[src/rtl/sar_search_ctrl_if.sv]
//------------------------------------------------------------------------------
// Module      : sar_search_ctrl_if
// Description : Handshake and comparator bundle between the successive-
//               approximation search controller and its environment.
//               The master side is the controller; the slave side holds the
//               magnitude comparator and the start requester.
// Revision    : 1.0 - initial release
//------------------------------------------------------------------------------
`default_nettype none

interface sar_search_ctrl_if #(
  parameter int WIDTH = 3
);
  logic             start;
  logic             aLTb;
  logic             aEQb;
  logic             aGTb;
  logic [WIDTH-1:0] valB;
  logic             busy;
  logic             done;
  logic             err;
  logic [WIDTH-1:0] found;
  logic [3:0]       steps;

  modport master (
    input  start, aLTb, aEQb, aGTb,
    output valB, busy, done, err, found, steps
  );

  modport slave (
    output start, aLTb, aEQb, aGTb,
    input  valB, busy, done, err, found, steps
  );
endinterface

`default_nettype wire

[src/rtl/sar_search_ctrl.sv]
//------------------------------------------------------------------------------
// Module      : sar_search_ctrl
// Description : Binary-search controller that finds the unknown operand on a
//               magnitude comparator's valA by driving valB, one probe per
//               clock, flag priority EQ > LT > GT.
//               Optional macro SAR_FLAG_CHECK_EN: when defined, any sampled
//               flag set that is not exactly one-hot ends the search in ERR.
// Revision    : 1.0 - initial release
//------------------------------------------------------------------------------
`default_nettype none

module sar_search_ctrl #(
  parameter int WIDTH = 3
) (
  input  wire              clk,
  input  wire              rst_n,
  sar_search_ctrl_if.master bus
);

  typedef enum logic [1:0] {
    S_IDLE = 2'd0,
    S_EVAL = 2'd1,
    S_DONE = 2'd2,
    S_ERR  = 2'd3
  } state_t;

  state_t           state_q, state_d;
  logic [WIDTH:0]   lo_q, lo_d;
  logic [WIDTH:0]   hi_q, hi_d;
  logic [WIDTH-1:0] valb_q, valb_d;
  logic [WIDTH-1:0] found_q, found_d;
  logic [3:0]       steps_q, steps_d;
  logic [2:0]       w_flags;

  // Midpoint of the inclusive range; the sum needs one extra bit, and the
  // halved value always fits back into WIDTH bits because hi < 2^WIDTH.
  function automatic logic [WIDTH-1:0] mid_of(input logic [WIDTH:0] lo,
                                               input logic [WIDTH:0] hi);
    logic [WIDTH+1:0] sum;
    sum = {1'b0, lo} + {1'b0, hi};
    return sum[WIDTH:1];
  endfunction

  assign w_flags = {bus.aLTb, bus.aEQb, bus.aGTb};

  // State and datapath registers; reset clears every visible result.
  always_ff @(posedge clk or negedge rst_n) begin
    if (!rst_n) begin
      state_q <= S_IDLE;
      lo_q    <= '0;
      hi_q    <= '0;
      valb_q  <= '0;
      found_q <= '0;
      steps_q <= '0;
    end else begin
      state_q <= state_d;
      lo_q    <= lo_d;
      hi_q    <= hi_d;
      valb_q  <= valb_d;
      found_q <= found_d;
      steps_q <= steps_d;
    end
  end

  // Next-state: start a search from the idle-like states, otherwise narrow
  // the range using the flags produced by the probe currently on valB.
  always_comb begin
    state_d = state_q;
    lo_d    = lo_q;
    hi_d    = hi_q;
    valb_d  = valb_q;
    found_d = found_q;
    steps_d = steps_q;
    case (state_q)
      S_EVAL: begin
        steps_d = steps_q + 4'd1;
`ifdef SAR_FLAG_CHECK_EN
        if (!$onehot(w_flags)) begin
          state_d = S_ERR;
        end else
`endif
        if (bus.aEQb) begin
          found_d = valb_q;
          state_d = S_DONE;
        end else if (bus.aLTb) begin
          if ({1'b0, valb_q} == lo_q) begin
            state_d = S_ERR;
          end else begin
            hi_d   = {1'b0, valb_q} - {{WIDTH{1'b0}}, 1'b1};
            valb_d = mid_of(lo_q, hi_d);
          end
        end else if (bus.aGTb) begin
          if ({1'b0, valb_q} == hi_q) begin
            state_d = S_ERR;
          end else begin
            lo_d   = {1'b0, valb_q} + {{WIDTH{1'b0}}, 1'b1};
            valb_d = mid_of(lo_d, hi_q);
          end
        end else begin
          state_d = S_ERR;
        end
      end
      default: begin
        if (bus.start) begin
          lo_d    = '0;
          hi_d    = {1'b0, {WIDTH{1'b1}}};
          valb_d  = {1'b0, {(WIDTH-1){1'b1}}};
          steps_d = '0;
          state_d = S_EVAL;
        end
      end
    endcase
  end

  assign bus.valB  = valb_q;
  assign bus.found = found_q;
  assign bus.steps = steps_q;
  assign bus.busy  = (state_q == S_EVAL);
  assign bus.done  = (state_q == S_DONE);
  assign bus.err   = (state_q == S_ERR);

endmodule

`default_nettype wire
[src/flat_wrapper.sv]
// flat-port wrapper written by rule: the top's interface ports become plain ports
module sar_search_ctrl_flat 
#(
  parameter int WIDTH = 3
)
  (clk, rst_n, bus_start, bus_aLTb, bus_aEQb, bus_aGTb, bus_valB, bus_busy, bus_done, bus_err, bus_found, bus_steps);
  sar_search_ctrl_if #(.WIDTH(WIDTH)) bus_i ();
  input  wire clk;
  input  wire rst_n;
  input wire logic [$bits(bus_i.start)-1:0] bus_start;
  input wire logic [$bits(bus_i.aLTb)-1:0] bus_aLTb;
  input wire logic [$bits(bus_i.aEQb)-1:0] bus_aEQb;
  input wire logic [$bits(bus_i.aGTb)-1:0] bus_aGTb;
  output wire logic [$bits(bus_i.valB)-1:0] bus_valB;
  output wire logic [$bits(bus_i.busy)-1:0] bus_busy;
  output wire logic [$bits(bus_i.done)-1:0] bus_done;
  output wire logic [$bits(bus_i.err)-1:0] bus_err;
  output wire logic [$bits(bus_i.found)-1:0] bus_found;
  output wire logic [$bits(bus_i.steps)-1:0] bus_steps;
  assign bus_i.start = bus_start;
  assign bus_i.aLTb = bus_aLTb;
  assign bus_i.aEQb = bus_aEQb;
  assign bus_i.aGTb = bus_aGTb;
  assign bus_valB = bus_i.valB;
  assign bus_busy = bus_i.busy;
  assign bus_done = bus_i.done;
  assign bus_err = bus_i.err;
  assign bus_found = bus_i.found;
  assign bus_steps = bus_i.steps;
  sar_search_ctrl #(.WIDTH(WIDTH)) u_core (.clk(clk), .rst_n(rst_n), .bus(bus_i));
endmodule
[config.mk]
export PLATFORM = ihp-sg13g2
export DESIGN_NAME = sar_search_ctrl_flat
export DESIGN_NICKNAME = d
export VERILOG_FILES = /design/src/rtl/sar_search_ctrl_if.sv /design/src/rtl/sar_search_ctrl.sv /design/src/flat_wrapper.sv
export SDC_FILE = /design/constraint.sdc
export NUM_CORES = 1
export LEC_CHECK = 0
export BUFFER_PORTS_ARGS = -buffer_cell sg13g2_buf_2
export CAP_MARGIN = 20
export CORE_MARGIN = 20
export CORE_UTILIZATION = 51
export CTS_CLUSTER_DIAMETER = 50
export CTS_CLUSTER_SIZE = 6
export DETAILED_ROUTE_END_ITERATION = 12
export HOLD_SLACK_MARGIN = 0.06
export PLACE_DENSITY = 0.76
export SETUP_SLACK_MARGIN = 0.3
export SYNTH_ARGS = -nofsm -noshare
export SYNTH_HDL_FRONTEND = slang
export SYNTH_SLANG_ARGS = --single-unit
[constraint.sdc]
create_clock -name clk -period 1.12 [get_ports clk]
set_input_delay 0.168 -clock clk [delete_from_list [all_inputs] [get_ports clk]]
set_output_delay 0.168 -clock clk [all_outputs]
set_load 0.005 [all_outputs]
Word level (Yosys, flattened, before mapping)
Index checks and enable logic that the tools add are counted.
Word-level totals
  register bits: 20
  input bits: 6
  output and inout port bits: 13
  word-level logic and storage cells: 59
Operators by class
  $add $sub $neg: 5
  equal/unequal tests: 16
  multiplexer cells: 26
  reductions and logical operators: 6
Operators with widths (count)
  2-to-1 mux 4 bit: 12
  2-to-1 mux 3 bit: 7
  2-to-1 mux 2 bit: 7
  != test 2 bit (second input constant): 6
  AND reduction 5 bit: 2
  != test 3 bit (second input constant): 3
  adder 4 bit: 2
  equality test 3 x 4 -> 1 bit: 2
  != test 5 x 4 -> 1 bit (second input constant): 1
  adder 3 x 1 -> 4 bit (second input constant): 1
  adder 4 x 1 -> 4 bit (second input constant): 1
  equality test 2 bit (second input constant): 2
  != test 4 x 3 -> 1 bit (second input constant): 1
  AND reduction 4 bit: 1
  subtractor 3 x 1 -> 4 bit (second input constant): 1
  AND reduction 3 bit: 1
  equality test 2 x 1 -> 1 bit (second input constant): 1
  AND reduction 2 bit: 1
  nonzero test 2 bit: 1

Depth between registers and ports, before layout
Gate-level depths: netlist (run 1).
  word-level depth: 7
  gate-level depth with buffers: 8
  gate-level depth less buffers: 7

Least setup slack after synthesis (run 1)
OpenSTA, ideal clock, no wires.
  path type: register -> register
  start: register u_core.valb_q[0] (netlist: u_core.bus.valB[0])
  end: register u_core.valb_q[2] (netlist: u_core.bus.valB[2])
  arrival: 1042 ps
  setup slack: -39 ps
  cell stages (with the launch flop): 8
  buffers on the path: 1
  path through: dfrbpq_1 buf_16 xor2_1 nor4_2 a21oi_1 o21ai_1 and2_1 a21o_1
On the way
  cells in the longest elaborated chain, start to end: 7
RTL lines
  from (decl): line sar_search_ctrl.sv:30  | logic [WIDTH-1:0] valb_q, valb_d;
  from (signal assigned): line sar_search_ctrl.sv:59  | valb_q <= valb_d;
  adder 3 x 1 -> 4 bit: line sar_search_ctrl.sv:96  | lo_d = {1'b0, valb_q} + {{WIDTH{1'b0}}, 1'b1};
  adder 4 bit: line sar_search_ctrl.sv:40  | sum = {1'b0, lo} + {1'b0, hi};
  2-to-1 mux 3 bit: line sar_search_ctrl.sv:93  | if ({1'b0, valb_q} == hi_q) begin
  2-to-1 mux 3 bit: line sar_search_ctrl.sv:92  | end else if (bus.aGTb) begin
  2-to-1 mux 3 bit: line sar_search_ctrl.sv:85  | end else if (bus.aLTb) begin
  2-to-1 mux 3 bit: line sar_search_ctrl.sv:82  | if (bus.aEQb) begin
  2-to-1 mux 3 bit: line sar_search_ctrl.sv:74  | case (state_q)
Parallel ways exist; a longest one is shown, timed or not. The select of a mux whose other input is x is not followed.
A chain may end at the register's enable or synchronous reset.

Final worst setup path (run 1)
  start: register u_core.lo_q[1]
  end: register u_core.valb_q[2] (netlist: u_core.bus.valB[2])
On the way
  cells in the longest elaborated chain, start to end: 5
RTL lines
  from (decl): line sar_search_ctrl.sv:28  | logic [WIDTH:0] lo_q, lo_d;
  from (signal assigned): line sar_search_ctrl.sv:57  | lo_q <= lo_d;
  adder 4 bit: line sar_search_ctrl.sv:40
  2-to-1 mux 3 bit: line sar_search_ctrl.sv:86  | if ({1'b0, valb_q} == lo_q) begin
  2-to-1 mux 3 bit: line sar_search_ctrl.sv:85
  2-to-1 mux 3 bit: line sar_search_ctrl.sv:82
  2-to-1 mux 3 bit: line sar_search_ctrl.sv:74
Parallel ways exist; a longest one is shown, timed or not. The select of a mux whose other input is x is not followed.

==> flow_summary.json, run 1 <==
{
  "path_cells": "buf_2, xor2_1, nor4_2, a21oi_1, o21ai_1, buf_2, nor2_1, a21o_1",
  "relSlewSlack_pct": 91.5,
  "cp_num_cells": 8,
  "status": "finished, violations left",
  "die_y_microns": 107,
  "hpwl_mm": 3.54,
  "report.final.slew_viol_count": 0,
  "detail-route-antenna-nets": 0,
  "synthTopCellsByCount": "21 x o21ai_1, 20 x dfrbpq_1, 13 x nor2_1",
  "cp-start-kind": "register",
  "yosysTopAreaCell": "dfrbpq_1",
  "critPathArrivalTime_ps": 1350,
  "ys_top_cells_by_area": "dfrbpq_1 43%, o21ai_1 8.4%, xor2_1 5.8%",
  "fin_crit_sh_pct": 112,
  "grt_pass1_vias": 1279,
  "syn-num-nets": 147,
  "cp_max_fo": 5,
  "core_sq_um": 4010,
  "yosysMostFrequentCell": "o21ai_1",
  "avgViaCountPerCell": 6.45,
  "violations": "negative setup slack",
  "crit_top_cell": "buf_2",
  "grt_busiest_layer": "Metal2",
  "power.share.clock_pct": 7.3,
  "cts_tree": "built",
  "antenna_found_initial": 0,
  "gr-total-overflow": 0,
  "tightest_slew_ps": 213,
  "path_clk_slew_ps": 70,
  "metal2_usage_pct": 19.2,
  "grt_start_max_net_pins": 9,
  "grtUsagemetal3_pct": 8.59,
  "p_leak_nw": 80.8,
  "rr_startpoint": "u_core.lo_q[1]$_DFFE_PN0P_",
  "ys_warn_count": 1,
  "switching_power_mw": 1.33,
  "hold_path_class": "input pin to asynchronous set/reset pin",
  "p_int_mw": 2.65,
  "endpoint": "u_core.bus.valB[2]$_DFFE_PN0P_",
  "rrSetupSlack_ps": -130,
  "path_buf_inv": 2,
  "fin_nets": 223,
  "r2r-end": "u_core.bus.valB[2]$_DFFE_PN0P_",
  "power_density_nw_per_um2": 1250,
  "taps": 0,
  "clockBufferDepth": 2,
  "avgSynthCellArea_sq_um": 16.1,
  "synth_top_cell_area_share_pct": 43.2,
  "grt_pass1_wl_mm": 8.06,
  "metal4_usage_pct": 1.70,
  "setup_viol": 6,
  "die-area_sq_um": 11400,
  "fin_util_pct": 79.4,
  "drc": 0,
  "fillCellCount": 151,
  "syn-cell-area_sq_um": 2270,
  "crit_start": "u_core.lo_q[1]$_DFFE_PN0P_",
  "finalWirelength_mm": 5.92,
  "fin_ws_ps": -132,
  "reg2reg_depth": 8,
  "hold_viol": 0,
  "cp_slowest_cell": "dfrbpq_2",
  "yosysUniqueCellTypes": 27,
  "max_freq_ghz": 0.798,
  "drive_gt1_share_pct": 31.7,
  "period_needed_ps": 1250,
  "numCtsBuffers": 5,
  "seq_power_share_pct": 37.4,
  "track_usage_pct": 6.98,
  "routedWlPerCell_microns": 27.1,
  "max_stage_delay_ps": 200,
  "synth_seq_area_share_pct": 43.2,
  "max_cap_viol_count": 0,
  "seq_area_sq_um": 994,
  "swShare_pct": 33.5,
  "power_mw": 3.98,
  "port_buffers": 18,
  "cts-root-buf": "buf_2",
  "initial_core_util_pct": 56.6,
  "ir_worst_vdd_mv": 8.28,
  "vias": 1406,
  "htreeDepth": 2,
  "synth_ff_type": "dfrbpq_1",
  "rows": 16,
  "ctsHoldBuffers": 0,
  "ios": 19,
  "crit_type": "register to register",
  "required_ps": 1220,
  "synth_cells": 141,
  "end_kind": "register",
  "dr.pass1.iters": 4,
  "multi_input_area_sq_um": 1220,
  "p_comb_share_pct": 55.3,
  "clock_latency_ps": 210,
  "place.gp.congestion": 0.490,
  "skew_ps": 6.29,
  "cts.sinks": 20,
  "drtIter0Drc": 163,
  "grt_setup_unrepaired": "yes",
  "ys_ff_latch": 20,
  "area_delta_synth_final_pct": 40.3,
  "dieWidth_microns": 107,
  "critical-path-top-delay-family": "compound AO/OA/AOI/OAI gates",
  "drv_fanout": 0,
  "num_antenna_cells": 0
}
-- placed cells by master, fill, tap and decap left out --
cell type	instances
and2_1	3
nor2_1	9
nand2_2	2
a22oi_1	2
nor3_2	5
dfrbpq_2	8
nor2_2	4
nand2b_1	2
buf_2	29
nand2_1	8
xnor2_1	8
a21o_1	4
o21ai_1	21
dfrbpq_1	12
a221oi_1	2
nand2b_2	2
or3_1	1
inv_4	1
buf_1	41
nand3_1	6
a21oi_1	5
a21oi_2	1
buf_8	9
nor2b_2	2
nor2b_1	1
buf_16	3
nor4_2	2
inv_1	6
buf_4	1
nor3_1	3
mux2_1	5
xor2_1	9
or4_1	1
-- power groups by stage --
| stage | Combinational (mW) | Clock [mW] | Sequential (mW) |
|---|---|---|---|
| 3_5_place_dp | 1.45 | 0 | 1.47 |
| 3_3_place_gp | 1.40 | 0 | 1.46 |
| 4_1_cts | 1.76 | 0.282 | 1.47 |
| 5_1_grt | 2.33 | 0.322 | 1.51 |
| 2_1_floorplan | 0.969 | 0 | 1.46 |
| 6_report | 2.20 | 0.290 | 1.49 |
-- worst min path at each step --
stage | start | endpoint | slack, ps | cells past startpoint
after CTS | bus_aEQb | u_core.bus.found[1]$_DFFE_PN0P_ | 170 | 3
after global routing | rst_n | u_core.hi_q[3]$_DFFE_PN0P_ | 170 | 1
final | rst_n | u_core.lo_q[0]$_DFFE_PN0P_ | 180 | 1
after detailed placement | u_core.bus.found[1]$_DFFE_PN0P_ | u_core.bus.found[1]$_DFFE_PN0P_ | 280 | 2
after global placement | u_core.bus.found[1]$_DFFE_PN0P_ | u_core.bus.found[1]$_DFFE_PN0P_ | 270 | 2
after floorplan | rst_n | u_core.bus.found[0]$_DFFE_PN0P_ | 270 | 0
-- layer usage --
metal	vias up	wire (microns)
Metal5	-	0
Metal4	2	835
Metal3	108	2090
Metal2	644	2990
Metal1	652	-
-- metrics by stage --
stage	TNS, ps	hold slack (ps)	worst slack [ps]	instance area (sq um)	cells
2_1_floorplan	-4.00	265	-4.00	2310	141
3_3_place_gp	-27.8	271	-27.8	2620	186
3_5_place_dp	-108	281	-41.1	2620	186
4_1_cts	-133	168	-53.7	2950	209
5_1_grt	-1200	166	-220	3180	218
6_report	-479	183	-132	3180	218
-- logic make-up (layout without fill, tap and decap cells) --
family	count (synthesis)	in the layout	share of synthesized area, %
AND/OR/NAND/NOR	51	51	20.2
AO/OA/AOI/OAI	35	35	15.3
flip-flops	20	20	43.2
XOR/XNOR	17	17	10.9
buffers and inverters	13	90	6.48
multiplexers	5	5	4.00
-- cell type report --
class / count / share of cell area [%]
Clock buffer: 8 / 2.11
Inverter: 7 / 1.37
Multi-Input combinational cell: 108 / 38.4
Sequential cell: 20 / 31.2
Timing Repair Buffer: 75 / 26.9
-- flip-flops by register name (all words and copies together) (netlist names) --
| name | count |
|---|---|
| u_core.state_q | 2 |
| u_core.bus.valB | 3 |
| u_core.bus.found | 3 |
| u_core.bus.steps | 4 |
| u_core.hi_q | 4 |
| u_core.lo_q | 4 |
-- what timing repair did --
item / 4_1_cts / 5_1_grt
pin swaps: 12 / 14
endpoints found under the hold margin: 0 / 0
gates resized for setup: 27 / 20
endpoints found under the setup margin: 22 / 23
setup buffers: 15 / 9
No activity file was read; power rests on OpenSTA's default activity.
==> run 2: changes to the inputs <==
Settings changed: GPL_TIMING_DRIVEN set to 0, SETUP_SLACK_MARGIN 0.3 to 0.5.
==> run 2 against run 1 <==
Register-to-register slack got worse by 30 ps. Non-clock buffer count fell by 6. Global-route usage fell by 0.14 points. Clock skew rose by 10 ps. Clock-buffer cell count did not move. Sequential share of layout area fell by 0.064 points. Critical endpoint unchanged. Combinational power barely moved. Power rose by 0.33%. The run still ends with negative setup slack unresolved.
==> flow_summary.json, run 2 (synthesis results as in run 1) <==
{
  "p_comb_share_pct": 55.2,
  "hold_path_class": "input pin to asynchronous set/reset pin",
  "antenna_found_initial": 0,
  "max_stage_delay_ps": 220,
  "stdcell_area_sq_um": 3200,
  "max_freq_ghz": 0.780,
  "dr.pass1.iters": 4,
  "power_density_nw_per_um2": 1250,
  "r2r-end": "u_core.bus.valB[2]$_DFFE_PN0P_",
  "fin_nets": 217,
  "path_cells": "buf_16, buf_16, buf_4, xor2_1, nor4_2, o21ai_1, o21ai_1, buf_2, and2_1, a21o_1",
  "relSlewSlack_pct": 89.1,
  "rows": 16,
  "rr_startpoint": "u_core.bus.valB[0]$_DFFE_PN0P_",
  "area_delta_synth_final_pct": 41.1,
  "dieWidth_microns": 107,
  "grt_setup_unrepaired": "yes",
  "fin_ws_ps": -163,
  "ctsHoldBuffers": 0,
  "drv_fanout": 0,
  "vias": 1340,
  "drc": 0,
  "report.final.slew_viol_count": 0,
  "gr-total-overflow": 0,
  "grt_pass1_vias": 1201,
  "place.gp.congestion": 0.484,
  "critPathArrivalTime_ps": 1380,
  "fin_crit_sh_pct": 115,
  "dpl_cell_area_sq_um": 2530,
  "seq_power_share_pct": 37.6,
  "hpwl_mm": 3.28,
  "die-area_sq_um": 11400,
  "swShare_pct": 32.9,
  "cp_max_fo": 6,
  "ios": 19,
  "cp-start-kind": "register",
  "setup_viol": 8,
  "grt_start_max_net_pins": 9,
  "clock_latency_ps": 210,
  "violations": "negative setup slack",
  "taps": 0,
  "numCtsBuffers": 5,
  "fin_util_pct": 79.9,
  "layout_common_cells": "31 x buf_2, 28 x buf_1, 21 x o21ai_1, 13 x buf_8",
  "required_ps": 1220,
  "final_common_cell": "buf_2",
  "die_y_microns": 107,
  "rrSetupSlack_ps": -160,
  "period_needed_ps": 1280,
  "cts.sinks": 20,
  "detail-route-antenna-nets": 0,
  "cts_tree": "built",
  "timing.setup.tns_ps": -1070,
  "p_int_mw": 2.68,
  "reg2reg_depth": 10,
  "finalWirelength_mm": 5.51,
  "end_kind": "register",
  "num_antenna_cells": 0,
  "max_cap_viol_count": 0,
  "routedWlPerCell_microns": 26.0,
  "skew_ps": 16.4,
  "htreeDepth": 2,
  "drive_gt1_share_pct": 38.7,
  "path_clk_slew_ps": 70,
  "status": "finished, violations left",
  "clockBufferDepth": 2,
  "port_buffers": 18,
  "hold_viol": 0,
  "switching_power_mw": 1.32,
  "holdWs_ps": 127,
  "avgViaCountPerCell": 6.32,
  "grt_pass1_wl_mm": 8.13,
  "track_usage_pct": 6.84,
  "crit_type": "register to register",
  "p_leak_nw": 80.1,
  "core_sq_um": 4010,
  "power.share.clock_pct": 7.2,
  "initial_core_util_pct": 56.6,
  "cp_slowest_cell": "dfrbpq_2",
  "tightest_slew_ps": 274,
  "ir_worst_vdd_mv": 20.4,
  "drtIter0Drc": 137,
  "cts-root-buf": "buf_2"
}
-- run 2: changes by cell type in the layout (fill, tap and decap cells not counted), moves of 3 or more --
cell,before,now
buf_1,41,28
buf_8,9,13
nand2_2,2,5
nand2_1,8,5
-- run 2: what timing repair did --
| action | 4_1_cts | 5_1_grt |
|---|---|---|
| gates resized for setup | 41 | 17 |
| setup buffers | 28 | 9 |
| setup endpoints to repair | 41 | 44 |
| pin swaps | 17 | 12 |
-- run 2: worst max path at each step --
stage | start | endpoint | slack, ps | depth (start not counted)
floorplan | u_core.bus.valB[2]$_DFFE_PN0P_ | u_core.bus.valB[2]$_DFFE_PN0P_ | -4 | 7
global placement | u_core.bus.valB[2]$_DFFE_PN0P_ | u_core.bus.valB[2]$_DFFE_PN0P_ | -130 | 7
detailed placement | u_core.bus.valB[0]$_DFFE_PN0P_ | u_core.bus.valB[2]$_DFFE_PN0P_ | -300 | 8
CTS | u_core.bus.valB[0]$_DFFE_PN0P_ | u_core.bus.valB[2]$_DFFE_PN0P_ | -160 | 9
global route | u_core.bus.valB[0]$_DFFE_PN0P_ | u_core.bus.valB[2]$_DFFE_PN0P_ | -200 | 10
finish | u_core.bus.valB[0]$_DFFE_PN0P_ | u_core.bus.valB[2]$_DFFE_PN0P_ | -160 | 10
-- run 2: power by group through the flow --
stage / clock, mW / combinational (mW) / sequential, mW
floorplan: 0 / 0.969 / 1.46
global placement: 0 / 1.29 / 1.48
detailed placement: 0 / 1.35 / 1.49
CTS: 0.289 / 1.85 / 1.49
global route: 0.309 / 2.35 / 1.53
finish: 0.287 / 2.20 / 1.50
-- run 2: per-layer routing --
layer | global-route usage, % | share of wire (%) | wire [microns] | vias to the layer above
Metal2 | 19.4 | 51 | 2830 | 598
Metal5 | 0 | 0 | 0 | -
Metal3 | 8.95 | 37 | 2040 | 102
Metal4 | 0.435 | 12 | 645 | 0
Metal1 | - | - | - | 640
-- run 2: per-stage QoR --
step,setup slack [ps],std cells,total power [mW]
floorplan,-4.00,141,2.43
global placement,-133,159,2.77
detailed placement,-302,167,2.84
CTS,-160,203,3.63
global route,-199,212,4.19
finish,-163,212,3.99
-- run 2: area by class of cell --
type	count	area [sq um]
Fill cell	152	806
Multi-Input combinational cell	108	1230
Clock buffer	8	67.1
Sequential cell	20	998
Buffer	6	140
Timing Repair Buffer	63	719
Inverter	7	45.4
-- run 2: worst max-delay path: cells and delay by family (launching register included) --
family	cells	cell delay [ps]
DFF	1	220
xor gates and xnor gates	1	110
AOI/OAI and AO/OA	3	220
and+or+nand+nor	2	270
buffers and inverters	4	350
